File: src/rtl/ropuf_pkg.sv
// ropuf_pkg -- shared types and defaults for the ring-oscillator PUF sequencer.
//
// Contents:
//   state_e   : sequencer states (IDLE, SETTLE, COUNT, COMPARE, DONE)
//   DEF_*     : default parameter values used by ro_puf_ctrl
//   MEAS_REP  : measurements taken per oscillator pair. This is 3 (majority vote)
//               when RO_PUF_MAJORITY_EN is defined and 1 otherwise.
package ropuf_pkg;

  typedef enum logic [2:0] {
    ST_IDLE,
    ST_SETTLE,
    ST_COUNT,
    ST_COMPARE,
    ST_DONE
  } state_e;

  localparam int DEF_N_RO      = 16;
  localparam int DEF_SEL_W     = 4;
  localparam int DEF_CNT_W     = 16;
  localparam int DEF_WINDOW    = 1024;
  localparam int DEF_SETTLE    = 8;
  localparam int DEF_RESP_BITS = 8;

`ifdef RO_PUF_MAJORITY_EN
  localparam int MEAS_REP = 3;
`else
  localparam int MEAS_REP = 1;
`endif

endpackage

File: src/rtl/ro_edge_counter.sv
// ro_edge_counter -- counts rising edges of an asynchronous oscillator signal.
//
// The ro input passes through a 2-flop synchroniser. A rising-edge detector
// follows the synchroniser, and a saturating counter follows the detector.
//
// Ports:
//   clk, rst : system clock, asynchronous active-high reset
//   ro       : asynchronous oscillator input
//   en       : count detected edges while high
//   clr      : synchronous clear (has priority over en)
//   cnt      : edge count; holds at all-ones once saturated
module ro_edge_counter #(
  parameter int CNT_W = 16
) (
  input  logic             clk,
  input  logic             rst,
  input  logic             ro,
  input  logic             en,
  input  logic             clr,
  output logic [CNT_W-1:0] cnt
);

  logic [1:0] sync_q;
  logic       prev_q;
  logic       rise;

  // NOTE: sequential state uses non-blocking assignments only, so every flop
  // samples the pre-edge value of its neighbour (the synchroniser chain depends
  // on this).
  always_ff @(posedge clk or posedge rst) begin
    if (rst) begin
      sync_q <= '0;
      prev_q <= 1'b0;
    end else begin
      sync_q <= {sync_q[0], ro};
      prev_q <= sync_q[1];
    end
  end

  assign rise = sync_q[1] & ~prev_q;

  always_ff @(posedge clk or posedge rst) begin
    if (rst) begin
      cnt <= '0;
    end else if (clr) begin
      cnt <= '0;
    end else if (en && rise && (cnt != '1)) begin
      cnt <= cnt + CNT_W'(1);
    end
  end

endmodule

File: src/rtl/ro_puf_ctrl.sv
// ro_puf_ctrl -- sequencer for the ring-oscillator PUF.
//
// For each response bit i, the sequencer selects oscillator pair
// (2i ^ chal, 2i+1 ^ chal) on muxes A and B. It then waits SETTLE cycles,
// counts rising edges of both mux outputs for WINDOW cycles, and sets
// response[i] = (count_a > count_b). Equal counts give a 0 bit and set the
// sticky tie flag.
// When RO_PUF_MAJORITY_EN is defined, each pair is measured three times and
// response[i] is the majority of the three comparisons.
//
// Ports:
//   clk, rst       : system clock, asynchronous active-high reset
//   start          : one-cycle run request, accepted in IDLE only
//   challenge      : XOR mask on pair indices, latched on an accepted start
//   ro_a, ro_b     : asynchronous outputs of RO muxes A and B
//   sel_a, sel_b   : mux selects; these hold their last value in IDLE
//   ro_en          : ring-oscillator enable
//   busy           : run in progress
//   done           : one-cycle pulse when response/tie are valid
//   response       : response word, bit i from pair i
//   tie            : some pair measured equal counts during the last run
module ro_puf_ctrl
  import ropuf_pkg::*;
#(
  parameter int N_RO      = DEF_N_RO,
  parameter int SEL_W     = DEF_SEL_W,
  parameter int CNT_W     = DEF_CNT_W,
  parameter int WINDOW    = DEF_WINDOW,
  parameter int SETTLE    = DEF_SETTLE,
  parameter int RESP_BITS = DEF_RESP_BITS
) (
  input  logic                 clk,
  input  logic                 rst,
  input  logic                 start,
  input  logic [SEL_W-1:0]     challenge,
  input  logic                 ro_a,
  input  logic                 ro_b,
  output logic [SEL_W-1:0]     sel_a,
  output logic [SEL_W-1:0]     sel_b,
  output logic                 ro_en,
  output logic                 busy,
  output logic                 done,
  output logic [RESP_BITS-1:0] response,
  output logic                 tie
);

  // A pair index needs one bit fewer than a select: sel = {pair, a/b} ^ chal.
  localparam int PAIR_W  = $clog2(N_RO / 2);
  localparam int TMR_MAX = (SETTLE > WINDOW) ? SETTLE : WINDOW;
  localparam int TMR_W   = $clog2(TMR_MAX + 1);
  localparam logic [1:0] VOTE_MIN = 2'((MEAS_REP + 1) / 2);

  state_e             state_q, state_d;
  logic [SEL_W-1:0]   chal_q;
  logic [PAIR_W-1:0]  pair_q;
  logic [PAIR_W-1:0]  pair_inc;
  logic [1:0]         rep_q;
  logic [1:0]         votes_q;
  logic [1:0]         vote_total;
  logic [TMR_W-1:0]   tmr_q;
  logic [CNT_W-1:0]   cnt_a, cnt_b;
  logic               cnt_en, cnt_clr;
  logic               settle_end, window_end, last_pair, last_rep;
  logic               cmp_bit, cmp_tie, maj_bit;

  // ---------------------------------------------------------------- counters
  ro_edge_counter #(.CNT_W(CNT_W)) u_cnt_a (
    .clk (clk),
    .rst (rst),
    .ro  (ro_a),
    .en  (cnt_en),
    .clr (cnt_clr),
    .cnt (cnt_a)
  );

  ro_edge_counter #(.CNT_W(CNT_W)) u_cnt_b (
    .clk (clk),
    .rst (rst),
    .ro  (ro_b),
    .en  (cnt_en),
    .clr (cnt_clr),
    .cnt (cnt_b)
  );

  // ---------------------------------------------------------------- decodes
  assign settle_end = (tmr_q == TMR_W'(SETTLE - 1));
  assign window_end = (tmr_q == TMR_W'(WINDOW - 1));
  assign last_pair  = (pair_q == PAIR_W'(RESP_BITS - 1));
  assign last_rep   = (rep_q == 2'(MEAS_REP - 1));
  assign pair_inc   = pair_q + PAIR_W'(1);

  // Saturated counters compare equal, so two saturated counts are a tie.
  assign cmp_bit    = (cnt_a > cnt_b);
  assign cmp_tie    = (cnt_a == cnt_b);
  assign vote_total = votes_q + {1'b0, cmp_bit};
  assign maj_bit    = (vote_total >= VOTE_MIN);

  // ---------------------------------------------------------------- FSM
  always_ff @(posedge clk or posedge rst) begin
    if (rst) state_q <= ST_IDLE;
    else     state_q <= state_d;
  end

  // NOTE: every combinational output gets a default before the case, so no
  // path leaves a signal unassigned and no latch is inferred.
  always_comb begin
    state_d = state_q;
    case (state_q)
      ST_IDLE:    if (start) state_d = ST_SETTLE;
      ST_SETTLE:  if (settle_end) state_d = ST_COUNT;
      ST_COUNT:   if (window_end) state_d = ST_COMPARE;
      ST_COMPARE: state_d = (last_rep && last_pair) ? ST_DONE : ST_SETTLE;
      ST_DONE:    state_d = ST_IDLE;
      default:    state_d = ST_IDLE;
    endcase
  end

  always_comb begin
    busy    = 1'b0;
    ro_en   = 1'b0;
    done    = 1'b0;
    cnt_en  = 1'b0;
    cnt_clr = 1'b1;
    case (state_q)
      ST_SETTLE:  begin busy = 1'b1; ro_en = 1'b1; end
      ST_COUNT:   begin busy = 1'b1; ro_en = 1'b1; cnt_en = 1'b1; cnt_clr = 1'b0; end
      // The counts are still read in COMPARE. The clear takes effect at the end
      // of this cycle.
      ST_COMPARE: begin busy = 1'b1; ro_en = 1'b1; end
      ST_DONE:    begin busy = 1'b1; done = 1'b1; end
      default:    ;
    endcase
  end

  // Phase timer: restarts on every state change and measures SETTLE/COUNT length.
  always_ff @(posedge clk or posedge rst) begin
    if (rst) begin
      tmr_q <= '0;
    end else if (state_d != state_q) begin
      tmr_q <= '0;
    end else if (state_q == ST_SETTLE || state_q == ST_COUNT) begin
      tmr_q <= tmr_q + TMR_W'(1);
    end
  end

  // ---------------------------------------------------------------- datapath
  always_ff @(posedge clk or posedge rst) begin
    if (rst) begin
      chal_q   <= '0;
      pair_q   <= '0;
      rep_q    <= '0;
      votes_q  <= '0;
      sel_a    <= '0;
      sel_b    <= '0;
      response <= '0;
      tie      <= 1'b0;
    end else begin
      case (state_q)
        ST_IDLE: begin
          if (start) begin
            chal_q   <= challenge;
            pair_q   <= '0;
            rep_q    <= '0;
            votes_q  <= '0;
            sel_a    <= challenge;
            sel_b    <= challenge ^ SEL_W'(1);
            response <= '0;
            tie      <= 1'b0;
          end
        end
        ST_COMPARE: begin
          if (cmp_tie) tie <= 1'b1;
          if (last_rep) begin
            for (int b = 0; b < RESP_BITS; b++) begin
              if (PAIR_W'(b) == pair_q) response[b] <= maj_bit;
            end
            rep_q   <= '0;
            votes_q <= '0;
            if (!last_pair) begin
              pair_q <= pair_inc;
              sel_a  <= SEL_W'({pair_inc, 1'b0}) ^ chal_q;
              sel_b  <= SEL_W'({pair_inc, 1'b1}) ^ chal_q;
            end
          end else begin
            rep_q   <= rep_q + 2'd1;
            votes_q <= vote_total;
          end
        end
        default: ;
      endcase
    end
  end

endmodule

File: config.mk
export PLATFORM = ihp-sg13g2
export DESIGN_NAME = ro_puf_ctrl
export DESIGN_NICKNAME = d
export VERILOG_FILES = /design/src/rtl/ropuf_pkg.sv /design/src/rtl/ro_edge_counter.sv /design/src/rtl/ro_puf_ctrl.sv
export SDC_FILE = /design/constraint.sdc
export NUM_CORES = 1
export LEC_CHECK = 0
export ABC_CLOCK_PERIOD_IN_PS = 2410
export BUFFER_PORTS_ARGS = -buffer_cell sg13g2_buf_2
export CORE_MARGIN = 20
export CORE_UTILIZATION = 50
export CTS_BUF_LIST = sg13g2_buf_8
export DETAILED_ROUTE_END_ITERATION = 16
export GPL_ROUTABILITY_DRIVEN = 0
export PLACE_DENSITY_LB_ADDON = 0.15
export SYNTH_ARGS = -nofsm -noshare
export SYNTH_HDL_FRONTEND = slang
export SYNTH_SLANG_ARGS = --single-unit
File: constraint.sdc
create_clock -name clk -period 2.41 [get_ports clk]
set_input_delay 0.482 -clock clk [delete_from_list [all_inputs] [get_ports clk]]
set_output_delay 0.482 -clock clk [all_outputs]
set_load 0.03 [all_outputs]
==> impl_metrics.json, run 1 <==
{
  "synth_area_per_cell_um2": 16.1,
  "areaGrowthSynthToFinish_pct": 7.11,
  "grt_max_degree": 17,
  "drt-initial-drc-count": 151,
  "htree_levels": 4,
  "drc": 0,
  "cts_resized": 0,
  "grt_pass1_wl_um": 20100,
  "start_kind": "register",
  "dieArea_mm2": 0.0273,
  "finalSetupViolCount": 0,
  "layout_commonest_cell": "dfrbpq_1",
  "hold_viol": 0,
  "wire_per_inst_um": 22.8,
  "timing.hold.ws_ps": 194,
  "pin_count": 29,
  "layout.nets": 539,
  "die_w_um": 165,
  "yosysSeqAreaShare_pct": 48.1,
  "skew_ps": 4.81,
  "via_count": 3303,
  "finalCritPeriodShare_pct": 69.6,
  "crit_required_ps": 2500,
  "postCtsSetupRepairBufs": 0,
  "ys_warn_count": 1,
  "antenna_cells": 0,
  "critPathKind": "reg2reg",
  "min_path_type": "reg2reg",
  "synth.distinct_cells": 34,
  "ir_drop_mv": 3.66,
  "numCtsBuffers": 17,
  "core-area_mm2": 0.0151,
  "hpwl_um": 9160,
  "fin_crit_ps": 1680,
  "hold_buffers": 0,
  "leakage_nw": 461,
  "slew_headroom_pct": 86.1,
  "worstPathMaxFanout": 8,
  "wirelength_um": 12100,
  "routed_via_density": 6.22,
  "power_mw": 3.11,
  "yosys_register_bits": 77,
  "drv_fanout": 1,
  "crit_slowest_cell": "dfrbpq_1",
  "clk_latency_ps": 230,
  "num_rows": 32,
  "final_max_slew_viol_count": 0,
  "crit_path_start": "u_cnt_a.cnt[14]",
  "violations": "max-fanout violations",
  "die_y_um": 165,
  "clk_root_buffer_cell": "buf_8",
  "tns_ps": 0,
  "power_density_mw_per_mm2": 371,
  "synth.net_count": 495,
  "clkTransAtPathRegs_ps": 30,
  "track_usage_pct": 6.40,
  "min-delay-start": "u_cnt_a.sync_q[0]",
  "syn_inst": 486,
  "clk_path_buf_depth": 2,
  "mostFrequentLayoutCells": "77 x dfrbpq_1, 71 x nor2_1, 34 x nand2_1",
  "status": "finished, violations left",
  "max_stage_delay_ps": 260,
  "layout-drive-gt1-share_pct": 9.98,
  "max_freq_ghz": 0.597,
  "cts_tree": "built",
  "antenna_found_initial": 0,
  "rsz0062_at_grt": "false",
  "grt_overflow": 0,
  "grt_pass1_vias": 3441,
  "cts_sinks": 77,
  "path_cells": "xnor2_1 -> nand4_1 -> nor4_2 -> nand4_1 -> and3_1 -> mux2_1 -> o21ai_1",
  "r2r_start": "u_cnt_a.cnt[14]",
  "maxCapViolations": 0,
  "crit_top_cell": "nand4_1",
  "first_pass_iters": 4,
  "postRouteAntennaNets": 0,
  "start_util_pct": 51.9,
  "n_tap_cell": 0,
  "cp-end-kind": "register",
  "io_buffers": 28,
  "tightest_slew_ps": 348,
  "cp_data_arrival_time_ps": 1770,
  "synth_area_mm2": 0.00784,
  "n_fill_cell": 824
}
[logic make-up (layout without fill, tap and decap cells)]
kind of cell	Yosys count	in the layout	synth area share, %
and+or+nand+nor	237	237	27.2
muxes	7	7	1.62
DFF	77	77	48.1
xor gates and xnor gates	53	53	9.82
buffers and inverters	51	96	5.65
AOI/OAI and AO/OA	61	61	7.57
[where the power goes]
group	internal, mW	switching, mW
combinational	0.165	0.186
clock	0.516	0.330
sequential	1.83	0.0848
[cell usage after synthesis, drive strengths merged]
cell    count  area share [%]
or2         9             1.0
nor4        6             1.3
nor2       72             6.7
a221oi      3            0.56
nand2      34             3.1
nand3      20             2.3
or3         1            0.16
xor2       23             4.3
a22oi       5            0.69
and3        7             1.1
nor3       15             1.8
xnor2      30             5.6
and4        6             1.1
buf        35             4.5
mux2        7             1.6
a21oi      19             2.2
nand2b     21             2.4
nand4       7            0.97
inv        16             1.1
dfrbpq     77              48
or4         5            0.93
nor2b      20             2.3
and2        9             1.0
o21ai      30             3.5
a21o        4            0.65
nand3b      5            0.81
[layout make-up]
type	count	area (µm²)	share of cell area [%]
Sequential cell	77	3770	44.9
Multi-Input combinational cell	358	3620	43.1
Timing Repair Buffer	60	495	5.90
Clock buffer	17	401	4.78
Inverter	16	87.1	1.04
Clock inverter	3	16.3	0.195
[per-layer routing]
layer,vias up,routed length (µm),GRT usage [%]
Metal1,1759,-,-
Metal3,49,5520,10.7
Metal5,-,0,0
Metal2,1495,6370,15.5
Metal4,0,214,0
[state kept, by name (all words and copies together) (netlist names), 2 cells and up]
name and count:
tmr_q 11, u_cnt_b.cnt 16, u_cnt_a.sync_q 2, u_cnt_a.cnt 16
chal_q 4, u_cnt_b.sync_q 2, state_q 3, rep_q 2
votes_q 2, pair_q 3, sel_a 4, response 8
[stage by stage]
step	util (%)	worst slack, ps	instance area, µm²	std cells
after floorplan	-	382	7840	486
after global placement	52.8	765	7980	511
after detailed placement	52.8	732	7980	511
after CTS	55.6	714	8390	531
after global routing	55.6	548	8390	531
final	55.6	734	8390	531
[worst paths after layout]
kind                                     endpoint  slack [ps]  depth (start not counted)
worst max-delay path                  response[6]         730                          7
worst max register to register        response[6]         730                          7
worst min register to register  u_cnt_a.sync_q[1]         190                          0
max in group asynchronous                tmr_q[3]        1210                          5
min in group asynchronous       u_cnt_a.sync_q[0]         590                          2
worst min-delay path            u_cnt_a.sync_q[1]         190                          0
[worst max-delay path: cells and delay by family (launching register included)]
| family | cells | cell delay [ps] |
|---|---|---|
| xor+xnor | 1 | 130 |
| flops | 1 | 260 |
| mux | 1 | 210 |
| compound gates | 1 | 130 |
| simple gates | 4 | 820 |
Power figures use the tool's default switching activity.
==> run 2, diff against run 1 <==
--- a/config.mk
+++ b/config.mk
@@ -5,7 +5,7 @@
 export SDC_FILE = /design/constraint.sdc
 export NUM_CORES = 1
 export LEC_CHECK = 0
-export ABC_CLOCK_PERIOD_IN_PS = 2410
+export ABC_CLOCK_PERIOD_IN_PS = 1720
 export BUFFER_PORTS_ARGS = -buffer_cell sg13g2_buf_2
 export CORE_MARGIN = 20
 export CORE_UTILIZATION = 50
==> constraint.sdc (replaced) <==
create_clock -name clk -period 1.72 [get_ports clk]
set_input_delay 0.344 -clock clk [delete_from_list [all_inputs] [get_ports clk]]
set_output_delay 0.344 -clock clk [all_outputs]
set_load 0.03 [all_outputs]
==> run 2 against run 1 <==
  * The flow still finishes with violations (max-fanout violations)
  * Design area rose by 0.56%
  * Register-to-register slack worse by 610 ps
  * Via count up 0.12%
  * Sequential power increased by 40%
  * Non-clock buffer count increased by 7
  * Cell count is 1.3% higher
  * First-iteration DRC count shrank 12%
  * Sequential share of layout area shrank 0.25 points
  * Critical path type unchanged
  * Critical path depth unchanged
  * Routed wire length down 0.60%
==> impl_metrics.json, run 2 (same netlist as run 1, synthesis figures left out) <==
{
  "fin_crit_ps": 1590,
  "reg_top3": "u_cnt_a.cnt (16), u_cnt_b.cnt (16), tmr_q (11)",
  "routed_via_density": 6.15,
  "numCtsBuffers": 17,
  "skew_ps": 4.86,
  "cts_tree": "built",
  "stdcell_count": 538,
  "min_path_type": "reg2reg",
  "grt_pass1_vias": 3420,
  "violations": "max-fanout violations",
  "crit_slowest_cell": "dfrbpq_1",
  "worstPathMaxFanout": 8,
  "crit_required_ps": 1820,
  "clk_root_buffer_cell": "buf_8",
  "grt_pass1_wl_um": 20000,
  "postRouteAntennaNets": 0,
  "multi_input_area_mm2": 0.00362,
  "start_kind": "register",
  "layout-drive-gt1-share_pct": 10.0,
  "num_rows": 32,
  "cts_sinks": 77,
  "tightest_slew_ps": 449,
  "core-area_mm2": 0.0151,
  "antenna_found_initial": 0,
  "crit_top_cell": "nand4_1",
  "maxCapViolations": 0,
  "first_pass_iters": 4,
  "final_max_slew_viol_count": 0,
  "tns_ps": 0,
  "clk_latency_ps": 230,
  "grt_overflow": 0,
  "dieArea_mm2": 0.0273,
  "critPathKind": "reg2reg",
  "die_w_um": 165,
  "power_density_mw_per_mm2": 518,
  "via_count": 3307,
  "layout_commonest_cell": "dfrbpq_1",
  "layout.nets": 546,
  "n_tap_cell": 0,
  "grt_max_degree": 17,
  "cp_data_arrival_time_ps": 1690,
  "postCtsSetupRepairBufs": 0,
  "drc": 0,
  "ir_drop_mv": 8.23,
  "track_usage_pct": 6.38,
  "rsz0062_at_grt": "false",
  "wirelength_um": 12000,
  "max_freq_ghz": 0.627,
  "pin_count": 29,
  "leakage_nw": 455,
  "finalSetupViolCount": 0,
  "mostFrequentLayoutCells": "77 x dfrbpq_1, 71 x nor2_1, 37 x buf_1",
  "crit_buf_inv": 0,
  "htree_levels": 4,
  "drv_fanout": 1,
  "finalCritPeriodShare_pct": 92.7,
  "cp-end-kind": "register",
  "clkTransAtPathRegs_ps": 30,
  "regArea_mm2": 0.00377,
  "io_buffers": 28,
  "hold_viol": 0,
  "hpwl_um": 9120,
  "path_cells": "xnor2_1 -> nand4_1 -> nor4_2 -> nand4_1 -> and3_1 -> mux2_1 -> o21ai_1",
  "max_stage_delay_ps": 260,
  "cts_resized": 0,
  "drt-initial-drc-count": 133,
  "status": "finished, violations left",
  "wire_per_inst_um": 22.4,
  "n_fill_cell": 841,
  "clk_path_buf_depth": 2,
  "slew_headroom_pct": 82.1,
  "start_util_pct": 51.9,
  "place_inst": 518,
  "antenna_cells": 0,
  "die_y_um": 165,
  "areaGrowthSynthToFinish_pct": 7.71,
  "cp_top_family": "simple AND/OR/NAND/NOR gates"
}
==> run 2: what timing repair did <==
action / in CTS / in global routing
endpoints found under the hold margin: 0 / 0
hold buffers: 0 / 0
setup endpoints to repair: 0 / 6
==> run 2: worst reg2reg max path: cells and delay by family (launching register included) <==
| family | cells | stage delay [ps] |
|---|---|---|
| compound gates | 1 | 120 |
| xor+xnor | 1 | 120 |
| flops | 1 | 260 |
| mux | 1 | 220 |
| simple gates | 4 | 750 |
==> run 2: final timing paths <==
check,startpoint,to,slack [ps],cells after the start
min in group asynchronous,rst,u_cnt_b.cnt[4],400,2
max in group asynchronous,rst,response[3],830,4
setup / recovery,u_cnt_a.cnt[14],response[5],130,7
setup reg to reg,u_cnt_a.cnt[14],response[5],130,7
hold reg to reg,u_cnt_a.sync_q[0],u_cnt_a.sync_q[1],200,0
hold / removal,u_cnt_a.sync_q[0],u_cnt_a.sync_q[1],200,0
==> run 2: metrics by stage <==
| stage | area (µm²) | util [%] | power, mW | setup slack [ps] | hold slack [ps] |
|---|---|---|---|---|---|
| floorplan | 7840 | - | 3.13 | 326 | 184 |
| global placement | 8020 | 53.1 | 3.19 | 186 | 186 |
| detailed placement | 8020 | 53.1 | 3.21 | 77.6 | 189 |
| CTS | 8440 | 55.9 | 4.41 | 89.5 | 198 |
| global route | 8440 | 55.9 | 4.54 | 0.392 | 187 |
| finish | 8440 | 55.9 | 4.38 | 125 | 196 |
==> run 2: cell type report <==
cell class / instances / share of cell area [%]
repair buffers: 67 / 6.41
inverters: 16 / 1.05
clock buffers: 17 / 4.75
flip-flops and latches: 77 / 44.7
multi-input cells: 358 / 42.9
clock inverters: 3 / 0.193
==> run 2: layer usage <==
metal / global-route usage, % / routed length (µm)
Metal5: 0 / 0
Metal4: 0.0844 / 226
Metal3: 10.4 / 5470
Metal2: 15.6 / 6340
==> run 2: where the power goes <==
group	internal, mW	switching, mW
clock	0.723	0.463
sequential	2.56	0.112
combinational	0.238	0.277
==> run 3, diff against run 2 <==
--- a/config.mk
+++ b/config.mk
@@ -5,6 +5,7 @@
 export SDC_FILE = /design/constraint.sdc
 export NUM_CORES = 1
 export LEC_CHECK = 0
+export ABC_AREA = 1
 export ABC_CLOCK_PERIOD_IN_PS = 1720
 export BUFFER_PORTS_ARGS = -buffer_cell sg13g2_buf_2
 export CORE_MARGIN = 20
==> run 3 against run 2 <==
  * The run still ends with max-fanout violations unresolved
  * First-iteration DRC count rose by 23%
  * Sequential share of layout area fell by 2.5 points
  * Non-clock buffer count grew 30
  * Worst setup slack improved by 29 ps
  * Routed wire length is 11% higher
  * Total power fell by 1.2%
  * Cell count rose by 24%
  * Synthesized cell count increased by 19%
  * Global-route usage rose by 0.38 points
  * Critical endpoint is now u_cnt_a.cnt[0]
  * Highest routed layer unchanged
==> impl_metrics.json, run 3 <==
{
  "status": "finished, violations left",
  "violations": "max-fanout violations",
  "ir_drop_mv": 25.4,
  "start_util_pct": 52.4,
  "critPathKind": "reg2reg",
  "first_pass_iters": 4,
  "drv_fanout": 1,
  "clk_latency_ps": 220,
  "drc": 0,
  "die_w_um": 166,
  "dieArea_mm2": 0.0276,
  "pre_cts_ws_ps": -45.7,
  "track_usage_pct": 6.76,
  "yosys_register_bits": 77,
  "tightest_slew_ps": 233,
  "skew_ps": 4.63,
  "whs_path_depth": 0,
  "final_max_slew_viol_count": 0,
  "maxCapViolations": 0,
  "crit_required_ps": 1820,
  "grt_busiest_layer": "Metal2",
  "n_tap_cell": 0,
  "power_density_mw_per_mm2": 483,
  "clk_root_buffer_cell": "buf_8",
  "fin_ws_ps": 155,
  "fin_crit_ps": 1570,
  "layout.nets": 674,
  "mostFrequentLayoutCells": "121 x nand2_1, 76 x dfrbpq_1, 62 x nand3_1",
  "hold_buffers": 0,
  "io_buffers": 28,
  "slew_headroom_pct": 90.7,
  "grt_pass1_vias": 3873,
  "min_path_type": "reg2reg",
  "finalCritPeriodShare_pct": 91.0,
  "synth.distinct_cells": 29,
  "hpwl_um": 10500,
  "reg2reg_slack_ps": 150,
  "layout-drive-gt1-share_pct": 11.4,
  "cp-end-kind": "register",
  "metal3_usage_pct": 11.2,
  "yosys.area.top_type": "dfrbpq_1",
  "leakage_nw": 434,
  "cp_data_arrival_time_ps": 1660,
  "ys_top_cells_by_area": "dfrbpq_1 47%, nand2_1 11%, nand3_1 7.1%",
  "synth_most_common_cell": "nand2_1",
  "routed_via_density": 5.83,
  "die_y_um": 166,
  "worstPathMaxFanout": 8,
  "wire_per_inst_um": 20.1,
  "use_metal4_pct": 0,
  "min-delay-start": "u_cnt_b.sync_q[0]",
  "cts_sinks": 77,
  "r2r_start": "u_cnt_a.cnt[0]",
  "yosysTopAreaCellShare_pct": 47.3,
  "ys_warn_count": 1,
  "grt_max_degree": 17,
  "drt-initial-drc-count": 163,
  "timing.rr.end": "u_cnt_a.cnt[0]",
  "finalSetupViolCount": 0,
  "num_rows": 32,
  "cts_tree": "built",
  "hold_end": "u_cnt_b.sync_q[1]",
  "max_freq_ghz": 0.639,
  "start_kind": "register",
  "hold_viol": 0,
  "power_mw": 4.32,
  "syn_inst": 576,
  "grt_util_metal2_pct": 16.4,
  "htree_levels": 4,
  "antenna_found_initial": 0,
  "clk_path_buf_depth": 2,
  "postRouteAntennaNets": 0,
  "areaGrowthSynthToFinish_pct": 12.2,
  "numCtsBuffers": 17,
  "antenna_cells": 0,
  "reg_top3": "u_cnt_a.cnt (16), u_cnt_b.cnt (16), tmr_q (11)",
  "synth_area_per_cell_um2": 13.8,
  "grt_overflow": 0,
  "via_count": 3883,
  "clkTransAtPathRegs_ps": 30,
  "rsz0062_at_grt": "false",
  "core-area_mm2": 0.0152,
  "wirelength_um": 13400,
  "rr_worst_depth": 11,
  "grt_pass1_wl_um": 22300,
  "netlist_top_cells_count": "121 x nand2_1, 77 x dfrbpq_1, 62 x nand3_1, 62 x nor2_1, 57 x inv_1",
  "pin_count": 29,
  "layout_commonest_cell": "nand2_1",
  "synth.net_count": 585,
  "yosysSeqAreaShare_pct": 47.3,
  "synth_area_mm2": 0.00797,
  "synth_ff_type": "dfrbpq_1"
}
run 3: what timing repair did:
item,in CTS,in global routing
setup endpoints to repair,8,23
pin swaps,0,3
gates resized for setup,0,6
setup buffers,1,6
run 3: where the power goes:
part / internal, mW / switching (mW)
clock: 0.723 / 0.460
sequential: 2.52 / 0.0449
combinational: 0.225 / 0.350
run 3: final cells by class:
cell class                 instances  area, µm²
timing repair buffer              97        811
sequential                        77       3770
multi-input combinational        413       3610
inverter                          59        327
clock buffer                      17        401
fill                             838       6270
clock inverter                     3       16.3
run 3: cell families after synthesis:
family | synth area share (%)
and+or+nand+nor | 36.3
AOI/OAI and AO/OA | 6.80
xor gates and xnor gates | 2.00
DFF | 47.3
buffers and inverters | 7.53
run 3: stage by stage:
| stage | hold WS (ps) | utilization [%] | instance area, µm² | std cells | setup TNS [ps] |
|---|---|---|---|---|---|
| after floorplan | 184 | - | 7970 | 576 | 0 |
| after global placement | 186 | 55.5 | 8440 | 639 | 0 |
| after detailed placement | 188 | 55.5 | 8440 | 639 | -285 |
| after CTS | 192 | 58.3 | 8870 | 660 | 0 |
| after global routing | 181 | 58.8 | 8940 | 666 | 0 |
| final | 195 | 58.8 | 8940 | 666 | 0 |
run 3: worst max-delay path by stage:
stage / startpoint / end / slack (ps)
after floorplan: u_cnt_b.cnt[0] / u_cnt_b.cnt[6] / 70
after global placement: u_cnt_b.cnt[14] / response[2] / 70
after detailed placement: u_cnt_b.cnt[14] / response[0] / -50
after CTS: u_cnt_b.cnt[14] / response[6] / 60
after global routing: tmr_q[0] / pair_q[1] / 5
final: u_cnt_a.cnt[0] / u_cnt_a.cnt[0] / 150
run 3: critical path, cell delays in order (launching register included):
cell      delay, ps
dfrbpq_1        210
nand2_2          80
nor3_2          110
nand4_1         160
nor3_2          110
nand4_1         150
nor3_2          100
nand3_1         170
buf_2           170
nand2_1          60
nand2_1          50
a21oi_1          70
run 3: layer usage:
layer | vias up | wire length, µm
Metal5 | - | 0
Metal4 | 0 | 440
Metal3 | 98 | 6070
Metal2 | 1672 | 6900
Metal1 | 2113 | -
